$ cat config.mk
export PLATFORM = asap7
export DESIGN_NAME = spi_pixel_loader
export DESIGN_NICKNAME = d
export VERILOG_FILES = /design/src/rtl/spi_pixel_loader.sv
export SDC_FILE = /design/constraint.sdc
export NUM_CORES = 1
export LEC_CHECK = 0
export BUFFER_PORTS_ARGS = -buffer_cell BUFx2_ASAP7_75t_R
export CORE_ASPECT_RATIO = 0.6
export CORE_MARGIN = 1
export CORE_UTILIZATION = 40
export CORNER = BC
export DETAILED_ROUTE_END_ITERATION = 8
export GPL_TIMING_DRIVEN = 0
export PLACE_DENSITY_LB_ADDON = 0.25
export REMOVE_ABC_BUFFERS = 1
export SYNTH_ARGS = -nofsm -noshare
export SYNTH_HDL_FRONTEND = slang
export SYNTH_SLANG_ARGS = --single-unit
$ cat constraint.sdc
# times in ps, capacitances in fF
create_clock -name clk -period 318 [get_ports clk]
set_clock_uncertainty 5 [all_clocks]
set_input_delay 15.9 -clock clk [delete_from_list [all_inputs] [get_ports clk]]
set_output_delay 15.9 -clock clk [all_outputs]
set_load 1 [all_outputs]
$ cat src/rtl/spi_pixel_loader.sv
// Converts framed SPI bytes (command + payload) into pixel-memory writes and a
// frame show request for the WS2812B output engine.
module spi_pixel_loader #(
  parameter int NUM_PIXELS = 256,
  parameter int ADDR_W     = 8
) (
  input  logic              clk,
  input  logic              resetn,
  input  logic              spi_cs,
  input  logic [7:0]        rx_byte,
  input  logic              rx_done,
  input  logic              rx_first,
  output logic              pix_we,
  output logic [ADDR_W-1:0] pix_addr,
  output logic [23:0]       pix_data,
  output logic              show,
  output logic              err,
  output logic              busy
);

  typedef enum logic [2:0] {IDLE, ADDR_HI, ADDR_LO, PIX, DISCARD} state_t;

  localparam logic [16:0]       PIX_LIMIT = 17'(NUM_PIXELS);
  localparam logic [ADDR_W-1:0] LAST_ADDR = ADDR_W'(NUM_PIXELS - 1);

  state_t              state, state_d;
  logic                rx_done_p0, cs_p0;
  logic                vld_p1, first_p1;
  logic                cs_rise;
  logic [7:0]          addr_hi, addr_hi_d;
  logic [15:0]         addr16;
  logic [ADDR_W-1:0]   cnt, cnt_d;
  logic [1:0]          idx, idx_d;
  logic [7:0]          g_byte, g_d, r_byte, r_d;
  logic                pend, pend_d;
  logic                pix_we_d, show_d, err_d;
  logic [ADDR_W-1:0]   pix_addr_d;
  logic [23:0]         pix_data_d;

  function automatic logic [ADDR_W-1:0] wrap_inc(input logic [ADDR_W-1:0] a);
    return (a == LAST_ADDR) ? '0 : a + 1'b1;
  endfunction

  // stage p0: edge detect on rx_done / spi_cs; stage p1: one-cycle byte strobe
  always_ff @(posedge clk) begin
    rx_done_p0 <= rx_done;
    cs_p0      <= spi_cs;
    if (!resetn) begin
      vld_p1   <= 1'b0;
      first_p1 <= 1'b0;
    end else begin
      vld_p1 <= rx_done & ~rx_done_p0;
      if (rx_done & ~rx_done_p0)
        first_p1 <= rx_first;
    end
  end

  assign cs_rise = spi_cs & ~cs_p0;
  assign addr16  = {addr_hi, rx_byte};
  assign busy    = (state != IDLE);

  always_comb begin
    state_d    = state;
    addr_hi_d  = addr_hi;
    cnt_d      = cnt;
    idx_d      = idx;
    g_d        = g_byte;
    r_d        = r_byte;
    pend_d     = pend;
    pix_we_d   = 1'b0;
    show_d     = 1'b0;
    err_d      = 1'b0;
    pix_addr_d = pix_addr;
    pix_data_d = pix_data;
    if (cs_rise) begin
      // end of transaction drops any partial pixel and the byte in flight
      state_d = IDLE;
      idx_d   = '0;
      if (pend) begin
        show_d = 1'b1;
        pend_d = 1'b0;
      end
    end else if (vld_p1) begin
      if (first_p1) begin
        idx_d = '0;
        case (rx_byte)
          8'h01:   state_d = ADDR_HI;
          8'h02: begin
            pend_d  = 1'b1;
            state_d = DISCARD;
          end
          default: begin
            err_d   = 1'b1;
            state_d = DISCARD;
          end
        endcase
      end else begin
        case (state)
          ADDR_HI: begin
            addr_hi_d = rx_byte;
            state_d   = ADDR_LO;
          end
          ADDR_LO: begin
            if ({1'b0, addr16} >= PIX_LIMIT) begin
              err_d   = 1'b1;
              state_d = DISCARD;
            end else begin
              cnt_d   = addr16[ADDR_W-1:0];
              idx_d   = '0;
              state_d = PIX;
            end
          end
          PIX: begin
            case (idx)
              2'd0: begin
                g_d   = rx_byte;
                idx_d = 2'd1;
              end
              2'd1: begin
                r_d   = rx_byte;
                idx_d = 2'd2;
              end
              default: begin
                pix_we_d   = 1'b1;
                pix_addr_d = cnt;
                pix_data_d = {g_byte, r_byte, rx_byte};
                cnt_d      = wrap_inc(cnt);
                idx_d      = '0;
              end
            endcase
          end
          default: state_d = state;
        endcase
      end
    end
  end

  always_ff @(posedge clk) begin
    if (!resetn) begin
      state    <= IDLE;
      addr_hi  <= '0;
      cnt      <= '0;
      idx      <= '0;
      g_byte   <= '0;
      r_byte   <= '0;
      pend     <= 1'b0;
      pix_we   <= 1'b0;
      show     <= 1'b0;
      err      <= 1'b0;
      pix_addr <= '0;
      pix_data <= '0;
    end else begin
      state    <= state_d;
      addr_hi  <= addr_hi_d;
      cnt      <= cnt_d;
      idx      <= idx_d;
      g_byte   <= g_d;
      r_byte   <= r_d;
      pend     <= pend_d;
      pix_we   <= pix_we_d;
      show     <= show_d;
      err      <= err_d;
      pix_addr <= pix_addr_d;
      pix_data <= pix_data_d;
    end
  end

endmodule

Word-level counts from Yosys, hierarchy flattened. Cells that the tools add are included.

Word-level logic and storage cells: 75. Bits in registers: 77. Input port bits: 13. Output and inout port bits: 36.

Reductions and logical operators: 19. $lt $le $gt $ge: 1. Equal/unequal tests: 10. Mux-type cells: 18. Bitwise operators: 10. Add/subtract/negate cells: 1.

Operators by type and width (number): 8-bit two-way mux (3); 16-bit by 9-bit >= comparator with 1-bit output, second input constant (1); 8-bit case mux with 2 select lines (1); 5-bit AND reduction (3); 3-bit two-way mux (3); 3-bit nonzero test (3); 8-bit by 1-bit adder with 8-bit output, second input constant (1); 8-bit by 1-bit equality test with 1-bit output, second input constant (1); 8-bit by 2-bit equality test with 1-bit output, second input constant (1); 8-bit equality test, second input constant (1); 1-bit inverter (8); 2-bit case mux with 2 select lines (2); 3-bit by 2-bit equality test with 1-bit output, second input constant (2); 1-bit two-way mux (6); 3-bit case mux with 2 select lines (1); 3-bit AND reduction (2); 6-bit AND reduction (1); 2-bit OR reduction (3); 5-bit OR reduction (1); 2-bit two-way mux (2); 2-bit != test, second input constant (2); 2-bit AND reduction (2); 4-bit AND reduction (1); 3-bit by 1-bit equality test with 1-bit output, second input constant (1); other kinds (6) (7).

Logic depth before layout (Yosys ltp). Gate-level depths: netlist of run 1.

Depth in word-level cells: 4. Gate-level depth with buffers: 8. Depth with buffers taken out: 5.

Worst setup path after synthesis of run 1. Ideal clock, no wire load.

Path type: reg-to-reg. From: reg state[2]. To: reg r_byte[6]. Arrival: 176.3 ps. Path buffers: 2. Required time: 297.8 ps. Cell stages (with the launch flop): 8. Clock period less this slack: 196.4 ps. Setup time: 15.2 ps. Slack: 121.6 ps. Cells stage by stage: DFFHQNx1 > INVx2 > OR3x2 > OR4x1 > BUFx6f > BUFx12f > NAND2x1 > OA211x2.

Cells in the longest elaborated chain, start to end: 2.

RTL lines: start, declared (line 26) `state_t state, state_d;`; start signal, assigned (line 153) `state <= state_d;`; 3-bit by 2-bit equality test with 1-bit output (line 98) `case (state)`; 5-bit AND reduction (no source line); end signal, assigned (line 158) `r_byte <= r_d;`; end, declared (line 34) `logic [7:0] g_byte, g_d, r_byte, r_d;`.

Every way passes these cells. A chain may end at the register's enable or synchronous reset.

Final worst setup path of run 1.
From: reg state[0]. To: reg pix_data[17].

Cells in the longest elaborated chain, start to end: 2.

RTL lines: 3-bit by 2-bit equality test with 1-bit output (line 98); 5-bit AND reduction (no source line); end signal, assigned (line 164) `pix_data <= pix_data_d;`; end, declared (line 15) `output logic [23:0] pix_data,`.

Every way passes these cells.

==> results of run 1 <==
==> worst max-delay path by stage <==
stage              from      endpoint  cells past startpoint
2_1_floorplan  state[0]   pix_addr[0]                      4
3_3_place_gp   state[0]   pix_data[9]                      5
3_5_place_dp   state[0]  pix_data[17]                      6
4_1_cts        state[0]  pix_data[17]                      6
5_1_grt        state[0]  pix_data[17]                      6
6_report       state[0]  pix_data[17]                      6
==> flip-flops by register name (all words and copies together), names as in the netlist <==
| signal | cells |
|---|---|
| first_p1 | 1 |
| cnt | 8 |
| vld_p1 | 1 |
| state | 3 |
| idx | 2 |
| pix_data | 24 |
| cs_p0 | 1 |
| pend | 1 |
| pix_addr | 8 |
| r_byte | 8 |
| pix_we | 1 |
| rx_done_p0 | 1 |
| err | 1 |
| addr_hi | 8 |
| g_byte | 8 |
| show | 1 |
==> per-stage QoR <==
stage	setup slack, ps	power (mW)	std cells
finish	44.81	0.6565	490
global route	36.68	0.6714	490
CTS	46.57	0.6605	489
detailed placement	42.02	0.4055	456
global placement	-17.82	0.4052	454
floorplan	16.68	0.3915	344
==> worst register-to-register path: cells and delay by family (launching register included) <==
kind | cells | stage delay (ps)
compound gates | 1 | 26
flops | 1 | 62
buf+inv | 2 | 57
simple gates | 3 | 122
==> cell type report <==
cell class,count,share of cell area (%)
clock buffer,14,3.059
clock inverter,2,0.2637
inverter,53,4.246
multi-input combinational,214,39.00
sequential,77,40.61
tap,62,3.270
timing repair buffer,68,9.546
==> synthesized netlist by cell type <==
library cell / n
DFFHQNx1: 77
NAND2x1: 68
OA211x2: 61
INVx1: 51
AO21x1: 17
BUFx2: 15
AND2x2: 11
AND3x1: 11
AO32x1: 7
BUFx6f: 7
AND4x1: 6
NOR2x1: 6
OR4x1: 6
OR3x1: 4
AOI21x1: 3
AND5x1: 2
BUFx12f: 2
BUFx3: 2
INVx2: 2
OA21x2: 2
OR3x2: 2
OR5x1: 2
AO221x1: 1
AO22x1: 1
AO31x2: 1
NOR3x1: 1
OAI21x1: 1
XOR2x2: 1
==> metal layers <==
layer	vias up	share of wire [%]	global-route usage (%)
M1	1367	-	-
M2	1844	46	17.08
M3	219	41	10.91
M4	26	11	3.418
M5	0	2.1	1.659
M6	0	0	0
M7	-	0	0
==> cells in the final DEF (no fill, tap or decap) <==
master and n:
BUFx4 9, AO31x2 1, OA21x2 2, BUFx12 4
NOR3x1 1, NAND2x1 68, AO221x1 1, OR3x1 4
AND3x1 11, INVx2 2, AND2x2 11, INVx1 51
OR4x1 6, AO32x1 7, OA211x2 61, AND4x1 6
OR5x1 2, BUFx2 67, AND5x1 2, NOR2x1 6
AOI21x1 3, AO21x1 17, BUFx4f 2, DFFHQNx1 77
AO22x1 1, INVx3 2, OR3x2 2, XOR2x2 1
OAI21x1 1
==> power breakdown <==
group	internal [mW]	leakage, nW	total [mW]	switching, mW
sequential	0.364	12.7	0.367	0.00282
clock	0.132	1.46	0.260	0.128
combinational	0.0123	22.4	0.0293	0.0170
total	0.509	36.6	0.657	0.148
==> cell families (layout without fill, tap and decap cells) <==
family | Yosys count | count (layout)
AOI/OAI and AO/OA | 94 | 94
buffers and inverters | 79 | 137
and+or+nand+nor | 119 | 119
xor gates and xnor gates | 1 | 1
DFF | 77 | 77
==> impl_metrics.env, run 1 <==
export IMPL_routed_wl_m3_um=380
export IMPL_critPathMaxStageDelay_ps=67
export IMPL_max_clock_path_buffers=2
export IMPL_wl_m2_um=420
export IMPL_synth_comb_area_leader="simple AND/OR/NAND/NOR gates"
export IMPL_setup_tns_ps=0
export IMPL_dr_total_vias=3456
export IMPL_cp_end_kind="register"
export IMPL_crit_chain="INVx2 > AND3x1 > AND4x1 > BUFx12 > NAND2x1 > OA211x2"
export IMPL_start_kind="register"
export IMPL_clk_latency_ps=47
export IMPL_yosys_area_top_type_share_pct=45.66
export IMPL_peakVddDrop_mv=3.042
export IMPL_design_portCount=49
export IMPL_required_ps=359
export IMPL_critPathKind="register to register"
export IMPL_hpwl_um=614
export IMPL_r2r_end="pix_data[17]"
export IMPL_crit_buf_inv=2
export IMPL_synth_simple_gate_area_share_pct=21.97
export IMPL_grt_pass1_vias=3057
export IMPL_hold_start="rx_byte[5]"
export IMPL_synthTopCellsByArea="DFFHQNx1 (46%), OA211x2 (14%), NAND2x1 (12%)"
export IMPL_path_max_fanout=19
export IMPL_whs_endpoint="pix_data[5]"
export IMPL_nNetsFinal=436
export IMPL_reg2regPathDepth=6
export IMPL_clk_pin_slew_ps=19
export IMPL_yosysSeqAreaShare_pct=45.66
export IMPL_hold_ws_ps=1.599
export IMPL_seqCellArea_um2=22.45
export IMPL_gp_congestion=0.5494
export IMPL_dieArea_um2=172.7
export IMPL_antenna_cells=0
export IMPL_final_util_pct=46.33
export IMPL_rsz0062_at_grt="false"
export IMPL_ys_seq_elements=77
export IMPL_drt_first_pass_iters=3
export IMPL_period_share_pct=85.91
export IMPL_grt_pass1_wl_um=1464
export IMPL_cts_resized_gates=0
export IMPL_hold_viol=0
export IMPL_fillers=625
export IMPL_ctsRootBufferMaster="BUFx4"
export IMPL_drt_iter0_markers=87
export IMPL_status="finished clean"
export IMPL_netlist_instances=370
export IMPL_grt_overflow=0
export IMPL_dpl_cell_area_um2=52.14
export IMPL_cts_hold_buf=17
export IMPL_period_minus_slack_ps=273.2
export IMPL_portBuffers=48
export IMPL_synth_fa_ha_area_share_pct=0
export IMPL_syn_area_um2=49.18
export IMPL_tightest_slew_ps=197.1
export IMPL_critPathTopFamily="simple AND/OR/NAND/NOR gates"
export IMPL_wirelength_um=920
export IMPL_design_core_area_um2=119.3
export IMPL_wl_per_cell_um=1.878
export IMPL_cts_made_buffers=9
export IMPL_postCtsSetupBuffers=0
export IMPL_fp_dieW_um=16.31
export IMPL_grt_max_degree=74
export IMPL_synth_xor_area_share_pct=0.3261
export IMPL_drive_gt1_share_pct=38.32
export IMPL_max_freq_mhz=3660
export IMPL_areaGrowthSynthToFinish_pct=12.42
export IMPL_finalMaxSlewViolations=0
export IMPL_yosys_area_top_type="DFFHQNx1"
export IMPL_max_cap_violations=0
export IMPL_start_util_pct=41.21
export IMPL_cts_sinks=77
export IMPL_m4_length_um=100
export IMPL_cts_tree="done"
export IMPL_drc=0
export IMPL_rrSetupSlack_ps=45
export IMPL_ys_warn_count=1
export IMPL_cpMaxStageDelayCell="AND4x1"
export IMPL_finalInstanceArea_um2=55.29
export IMPL_rr_startpoint="state[0]"
export IMPL_slew_limit_headroom_pct=38.40
export IMPL_track_usage_pct=6.713
export IMPL_row_count=31
export IMPL_synth_compound_area_share_pct=21.55
export IMPL_power_density_nw_per_um2=11880
export IMPL_cts_max_level=3
export IMPL_avgSynthCellArea_um2=0.1329
export IMPL_via_per_inst=7.053
export IMPL_fp_dieH_um=10.59
export IMPL_cp_arrival_ps=314
export IMPL_yosysUniqueCellTypes=28
export IMPL_hold_path_class="primary input to register"
export IMPL_drtAntennaViolNets=0
export IMPL_finalSetupViolations=0
export IMPL_multi_input_comb_area_um2=21.56
export IMPL_hold_depth=3
export IMPL_leakagePower_nw=36.56
Power figures use the tool's default switching activity.
==> inputs of run 2 (changes only) <==
--- a/config.mk
+++ b/config.mk
@@ -8,7 +8,7 @@
 export BUFFER_PORTS_ARGS = -buffer_cell BUFx2_ASAP7_75t_R
 export CORE_ASPECT_RATIO = 0.6
 export CORE_MARGIN = 1
-export CORE_UTILIZATION = 40
+export CORE_UTILIZATION = 30
 export CORNER = BC
 export DETAILED_ROUTE_END_ITERATION = 8
 export GPL_TIMING_DRIVEN = 0
==> run 2 against run 1 <==
Routed wire length grew 4.6%. Register-to-register slack is essentially flat. Sequential share of layout area is 0.48 points lower. Sequential power is essentially flat. Clock power up 15%. Via count down 2.2%. Worst hold slack better by 0.11 ps. Cell area is 1.2% higher. Worst setup slack got worse by 1.3 ps. Sequential cell count unchanged. Non-clock buffer count is 1 lower. Count of clock-buffer cells in the layout up 1. Largest cell class unchanged.
==> impl_metrics.env, run 2 (synthesis results as in run 1) <==
export IMPL_hold_start="rx_byte[6]"
export IMPL_drt_first_pass_iters=4
export IMPL_power_total_mw=0.6946
export IMPL_wl_per_cell_um=1.928
export IMPL_cts_sinks=77
export IMPL_gp_congestion=0.5642
export IMPL_portBuffers=48
export IMPL_cts_hold_buf=17
export IMPL_reg2regPathDepth=7
export IMPL_cts_max_level=3
export IMPL_slew_limit_headroom_pct=47.27
export IMPL_crit_start="state[0]"
export IMPL_drt_iter0_markers=112
export IMPL_top_usage_layer="M2"
export IMPL_ctsRootBufferMaster="BUFx4"
export IMPL_leakagePower_nw=37.14
export IMPL_rr_startpoint="state[0]"
export IMPL_period_minus_slack_ps=274.5
export IMPL_final_cells=499
export IMPL_nNetsFinal=435
export IMPL_cp_end_kind="register"
export IMPL_peakVddDrop_mv=3.579
export IMPL_postCtsSetupBuffers=0
export IMPL_hold_viol=0
export IMPL_crit_path_end="pix_data[11]"
export IMPL_row_count=36
export IMPL_max_clock_path_buffers=2
export IMPL_antenna_cells=0
export IMPL_path_max_fanout=22
export IMPL_grt_max_degree=74
export IMPL_drtAntennaViolNets=0
export IMPL_power_density_nw_per_um2=12420
export IMPL_tightest_slew_ps=168.7
export IMPL_grt_use_m4_pct=2.970
export IMPL_clk_pin_slew_ps=18
export IMPL_cp_arrival_ps=316
export IMPL_layout_commonest_cell="DFFHQNx1"
export IMPL_track_usage_pct=5.468
export IMPL_dieArea_um2=220.8
export IMPL_max_cap_violations=0
export IMPL_finalSetupViolations=0
export IMPL_largest_register="pix_data"
export IMPL_mostFrequentLayoutCells="DFFHQNx1 (77), NAND2x1 (68), BUFx2 (67)"
export IMPL_finalMaxSlewViolations=0
export IMPL_required_ps=359
export IMPL_dpl_cell_area_um2=52.55
export IMPL_via_per_inst=6.772
export IMPL_cts_resized_gates=0
export IMPL_preCtsSetupSlack_ps=45.06
export IMPL_r2r_end="pix_data[11]"
export IMPL_status="finished clean"
export IMPL_start_kind="register"
export IMPL_cts_tree="done"
export IMPL_critPathKind="register to register"
export IMPL_design_core_area_um2=160.1
export IMPL_finalInstanceArea_um2=55.94
export IMPL_use_m2_pct=13.55
export IMPL_wirelength_um=962
export IMPL_max_freq_mhz=3644
export IMPL_period_share_pct=86.31
export IMPL_areaGrowthSynthToFinish_pct=13.76
export IMPL_largest_reg_flops=24
export IMPL_hold_ws_ps=1.711
export IMPL_grtUsagem3_pct=8.956
export IMPL_place_inst=466
export IMPL_start_util_pct=30.72
export IMPL_rsz0062_at_grt="false"
export IMPL_grt_overflow=0
export IMPL_fp_dieW_um=18.53
export IMPL_cts_made_buffers=9
export IMPL_drive_gt1_share_pct=38.17
export IMPL_hold_path_class="primary input to register"
export IMPL_design_portCount=49
export IMPL_grt_pass1_vias=3086
export IMPL_drc=0
export IMPL_hpwl_um=656.5
export IMPL_fp_dieH_um=11.92
export IMPL_clk_latency_ps=48
export IMPL_dr_total_vias=3379
export IMPL_rrSetupSlack_ps=44
export IMPL_grt_pass1_wl_um=1520
export IMPL_fin_ws_ps=43.54
==> run 2: cell types whose count changed in the layout (fill, tap and decap cells not counted), sizes merged <==
cell	before	now
INV	55	54
==> run 2: cell type report <==
cell class	instances	area (um2)
Clock buffer	15	2.085
Clock inverter	1	0.07290
Fill cell	773	104.1
Inverter	53	2.347
Multi-Input combinational cell	214	21.56
Sequential cell	77	22.45
Tap cell	72	2.100
Timing Repair Buffer	67	5.322
==> run 2: worst min-delay path by stage <==
| stage | end | slack, ps | cells past startpoint |
|---|---|---|---|
| 4_1_cts | g_byte[5] | 1 | 3 |
| 3_5_place_dp | rx_done_p0 | 15 | 1 |
| 3_3_place_gp | rx_done_p0 | 15 | 1 |
| 2_1_floorplan | cs_p0 | 2 | 0 |
| 5_1_grt | pix_data[6] | 0.9 | 3 |
| 6_report | g_byte[6] | 2 | 3 |
==> run 2: power breakdown <==
part	internal (mW)	leakage (nW)	switching, mW
Sequential	0.364	12.7	0.00279
Clock	0.168	1.82	0.130
Combinational	0.0121	22.6	0.0172
Total	0.545	37.1	0.150
==> run 2: worst max-delay path, cell delays in order (launching register included) <==
cell      delay [ps]
DFFHQNx1          62
INVx2             16
AND3x1            41
AND4x1            55
BUFx16f           28
BUFx12f           19
NAND2x1            7
OA211x2           25
==> run 2: per-layer routing <==
| layer | wire [um] | part of all wire (%) | vias up |
|---|---|---|---|
| M2 | 456 | 47 | 1819 |
| M5 | 23 | 2.4 | 0 |
| M7 | 0 | 0 | - |
| M3 | 389 | 40 | 165 |
| M6 | 0 | 0 | 0 |
| M4 | 93 | 9.7 | 30 |
| M1 | - | - | 1365 |
==> run 2: through the flow <==
| stage | setup TNS [ps] | utilization [%] |
|---|---|---|
| floorplan | 0 | - |
| global placement | -542.1 | 32.46 |
| detailed placement | 0 | 32.82 |
| CTS | 0 | 34.95 |
| global route | 0 | 34.95 |
| finish | 0 | 34.95 |
==> inputs of run 3 (changes only) <==
--- a/config.mk
+++ b/config.mk
@@ -5,6 +5,7 @@
 export SDC_FILE = /design/constraint.sdc
 export NUM_CORES = 1
 export LEC_CHECK = 0
+export ABC_AREA = 1
 export BUFFER_PORTS_ARGS = -buffer_cell BUFx2_ASAP7_75t_R
 export CORE_ASPECT_RATIO = 0.6
 export CORE_MARGIN = 1
@@ -12,6 +13,7 @@
 export CORNER = BC
 export DETAILED_ROUTE_END_ITERATION = 8
 export GPL_TIMING_DRIVEN = 0
+export HOLD_SLACK_MARGIN = 10.0
 export PLACE_DENSITY_LB_ADDON = 0.25
 export REMOVE_ABC_BUFFERS = 1
 export SYNTH_ARGS = -nofsm -noshare
==> run 3 against run 2 <==
Synthesized cell count rose by 13%. Largest power group unchanged. Final cell count rose by 15%. First-iteration DRC count fell by 63%. Via count rose by 3.8%. Count of clock-buffer cells in the layout fell by 4. Maximum frequency rose by 5.6%. Sequential power barely moved.
==> impl_metrics.env, run 3 <==
export IMPL_status="finished clean"
export IMPL_period_minus_slack_ps=260.0
export IMPL_start_util_pct=31.05
export IMPL_gp_congestion=0.5515
export IMPL_final_cells=572
export IMPL_crit_buf_inv=2
export IMPL_cp_arrival_ps=297
export IMPL_ctsRootBufferMaster="BUFx4"
export IMPL_crit_chain="INVx3 > NOR3x2 > INVx2 > OR3x2 > NOR2x1 > AOI211x1"
export IMPL_clk_latency_ps=48
export IMPL_ys_warn_count=1
export IMPL_r2r_end="pix_data[2]"
export IMPL_grt_pass1_wl_um=1634
export IMPL_via_per_inst=6.129
export IMPL_preCtsSetupSlack_ps=7.377
export IMPL_max_clock_path_buffers=2
export IMPL_finalMaxSlewViolations=0
export IMPL_required_ps=355
export IMPL_hold_viol=0
export IMPL_drt_first_pass_iters=2
export IMPL_crit_path_end="pix_data[2]"
export IMPL_start_kind="register"
export IMPL_rsz0062_at_grt="false"
export IMPL_finalInstanceArea_um2=64.31
export IMPL_portBuffers=48
export IMPL_max_freq_mhz=3847
export IMPL_wirelength_um=1009
export IMPL_power_total_mw=0.7072
export IMPL_leakagePower_nw=36.33
export IMPL_hpwl_um=708.3
export IMPL_antenna_cells=0
export IMPL_slew_limit_headroom_pct=51.34
export IMPL_avgSynthCellArea_um2=0.1341
export IMPL_wl_per_cell_um=1.764
export IMPL_postCtsSetupBuffers=0
export IMPL_drtAntennaViolNets=0
export IMPL_fin_ws_ps=58.04
export IMPL_drc=0
export IMPL_row_count=38
export IMPL_yosys_area_top_type="DFFHQNx1"
export IMPL_fp_dieW_um=19.62
export IMPL_synth_common_cells="DFFHQNx1 (77), INVx1 (65), NOR2x1 (64)"
export IMPL_critPathMaxStageDelay_ps=75
export IMPL_hold_path_class="primary input to register"
export IMPL_cp_end_kind="register"
export IMPL_areaGrowthSynthToFinish_pct=15.02
export IMPL_max_cap_violations=0
export IMPL_path_max_fanout=31
export IMPL_dpl_cell_area_um2=59.17
export IMPL_mostFrequentLayoutCells="BUFx2 (90), DFFHQNx1 (77), INVx1 (64), NOR2x1 (64)"
export IMPL_fp_dieH_um=12.57
export IMPL_syn_area_um2=55.91
export IMPL_yosys_area_top_type_share_pct=40.16
export IMPL_critPathKind="register to register"
export IMPL_synth_flop_cell="DFFHQNx1"
export IMPL_dr_total_vias=3506
export IMPL_reg2regPathDepth=6
export IMPL_yosysMostFrequentCell="DFFHQNx1"
export IMPL_yosysUniqueCellTypes=30
export IMPL_synthTopCellsByArea="DFFHQNx1 (40%), AOI211x1 (10%), NOR2x1 (10%)"
export IMPL_power_density_nw_per_um2=11000
export IMPL_period_share_pct=81.75
export IMPL_tightest_slew_ps=155.7
export IMPL_synthArstFlopShare_pct=0
export IMPL_design_core_area_um2=180.1
export IMPL_drt_iter0_markers=41
export IMPL_nNetsFinal=504
export IMPL_grt_max_degree=35
export IMPL_worst_path_stages=6
export IMPL_cts_made_buffers=9
export IMPL_yosysSeqAreaShare_pct=40.16
export IMPL_ys_seq_elements=77
export IMPL_rrSetupSlack_ps=58
export IMPL_critPathTopFamily="simple AND/OR/NAND/NOR gates"
export IMPL_cts_tree="done"
export IMPL_track_usage_pct=5.161
export IMPL_crit_start="state[2]"
export IMPL_place_inst=514
export IMPL_dieArea_um2=246.8
export IMPL_drive_gt1_share_pct=28.43
export IMPL_cts_max_level=3
export IMPL_grt_pass1_vias=3307
export IMPL_largest_reg_flops=24
export IMPL_finalSetupViolations=0
export IMPL_cts_sinks=77
export IMPL_design_portCount=49
export IMPL_final_util_pct=35.72
export IMPL_clk_pin_slew_ps=20
export IMPL_cpMaxStageDelayCell="OR3x2"
export IMPL_grt_overflow=0
export IMPL_rr_startpoint="state[2]"
export IMPL_layout_commonest_cell="BUFx2"
export IMPL_netlist_instances=417
export IMPL_largest_register="pix_data"
export IMPL_peakVddDrop_mv=2.974
[run 3: cell types whose count changed after synthesis, moves of 6 or more]
cell      change
AND3x1        -8
OAI21x1      +27
INVx1        +14
OA211x2      -56
NOR2x1       +58
OR4x1         -6
NAND2x1      -41
AO32x1        -6
AOI21x1      +30
AOI211x1     +33
[run 3: metal layers]
metal	vias up	GRT usage (%)	wire length (um)
M4	34	2.191	67
M3	118	8.636	417
M7	-	0	0
M2	1876	13.25	501
M6	0	0	0
M5	0	1.342	22
M1	1478	-	-
[run 3: worst min path at each step]
| stage | from | end | slack [ps] | cells after the start |
|---|---|---|---|---|
| after floorplan | spi_cs | cs_p0 | 2 | 0 |
| after global placement | rx_done | rx_done_p0 | 14 | 1 |
| after detailed placement | rx_done | rx_done_p0 | 14 | 1 |
| after CTS | spi_cs | cs_p0 | 10 | 5 |
| after global routing | spi_cs | cs_p0 | 12 | 5 |
| final | spi_cs | cs_p0 | 12 | 5 |
[run 3: cell type report]
class                      instances  area (um2)
fill                             849       115.8
timing repair buffer              91       6.882
multi-input combinational        244       27.61
clock inverter                     5      0.4666
clock buffer                      11       1.589
sequential                        77       22.45
tap                               76       2.216
inverter                          68       3.091
[run 3: power breakdown]
| group | switching, mW | leakage [nW] | internal [mW] |
|---|---|---|---|
| sequential | 0.00249 | 12.7 | 0.364 |
| clock | 0.146 | 1.73 | 0.142 |
| combinational | 0.0306 | 21.9 | 0.0226 |
| total | 0.179 | 36.3 | 0.528 |
[run 3: stage by stage]
stage / TNS (ps) / hold WS, ps
floorplan: 0 / 1.702
global placement: -248.2 / 13.83
detailed placement: 0 / 14.07
CTS: 0 / 10.29
global route: 0 / 11.68
finish: 0 / 12.45
[run 3: kinds of logic (layout without fill, tap and decap cells)]
kind of cell / count (synthesis) / in the layout / share of synthesized area (%)
flops: 77 / 77 / 40.16
simple gates: 126 / 126 / 21.80
xor+xnor: 3 / 3 / 0.8605
buf+inv: 96 / 175 / 10.51
compound gates: 115 / 115 / 26.68
[run 3: timing repair]
item	4_1_cts	5_1_grt
endpoints found under the hold margin	43	0
resized for setup	0	2
hold buffers	42	0
setup endpoints to repair	0	23
[run 3: worst min-delay path: stages]
cell and delay (ps):
BUFx2 10, BUFx2 12, BUFx2 12, BUFx2 14, BUFx2 15
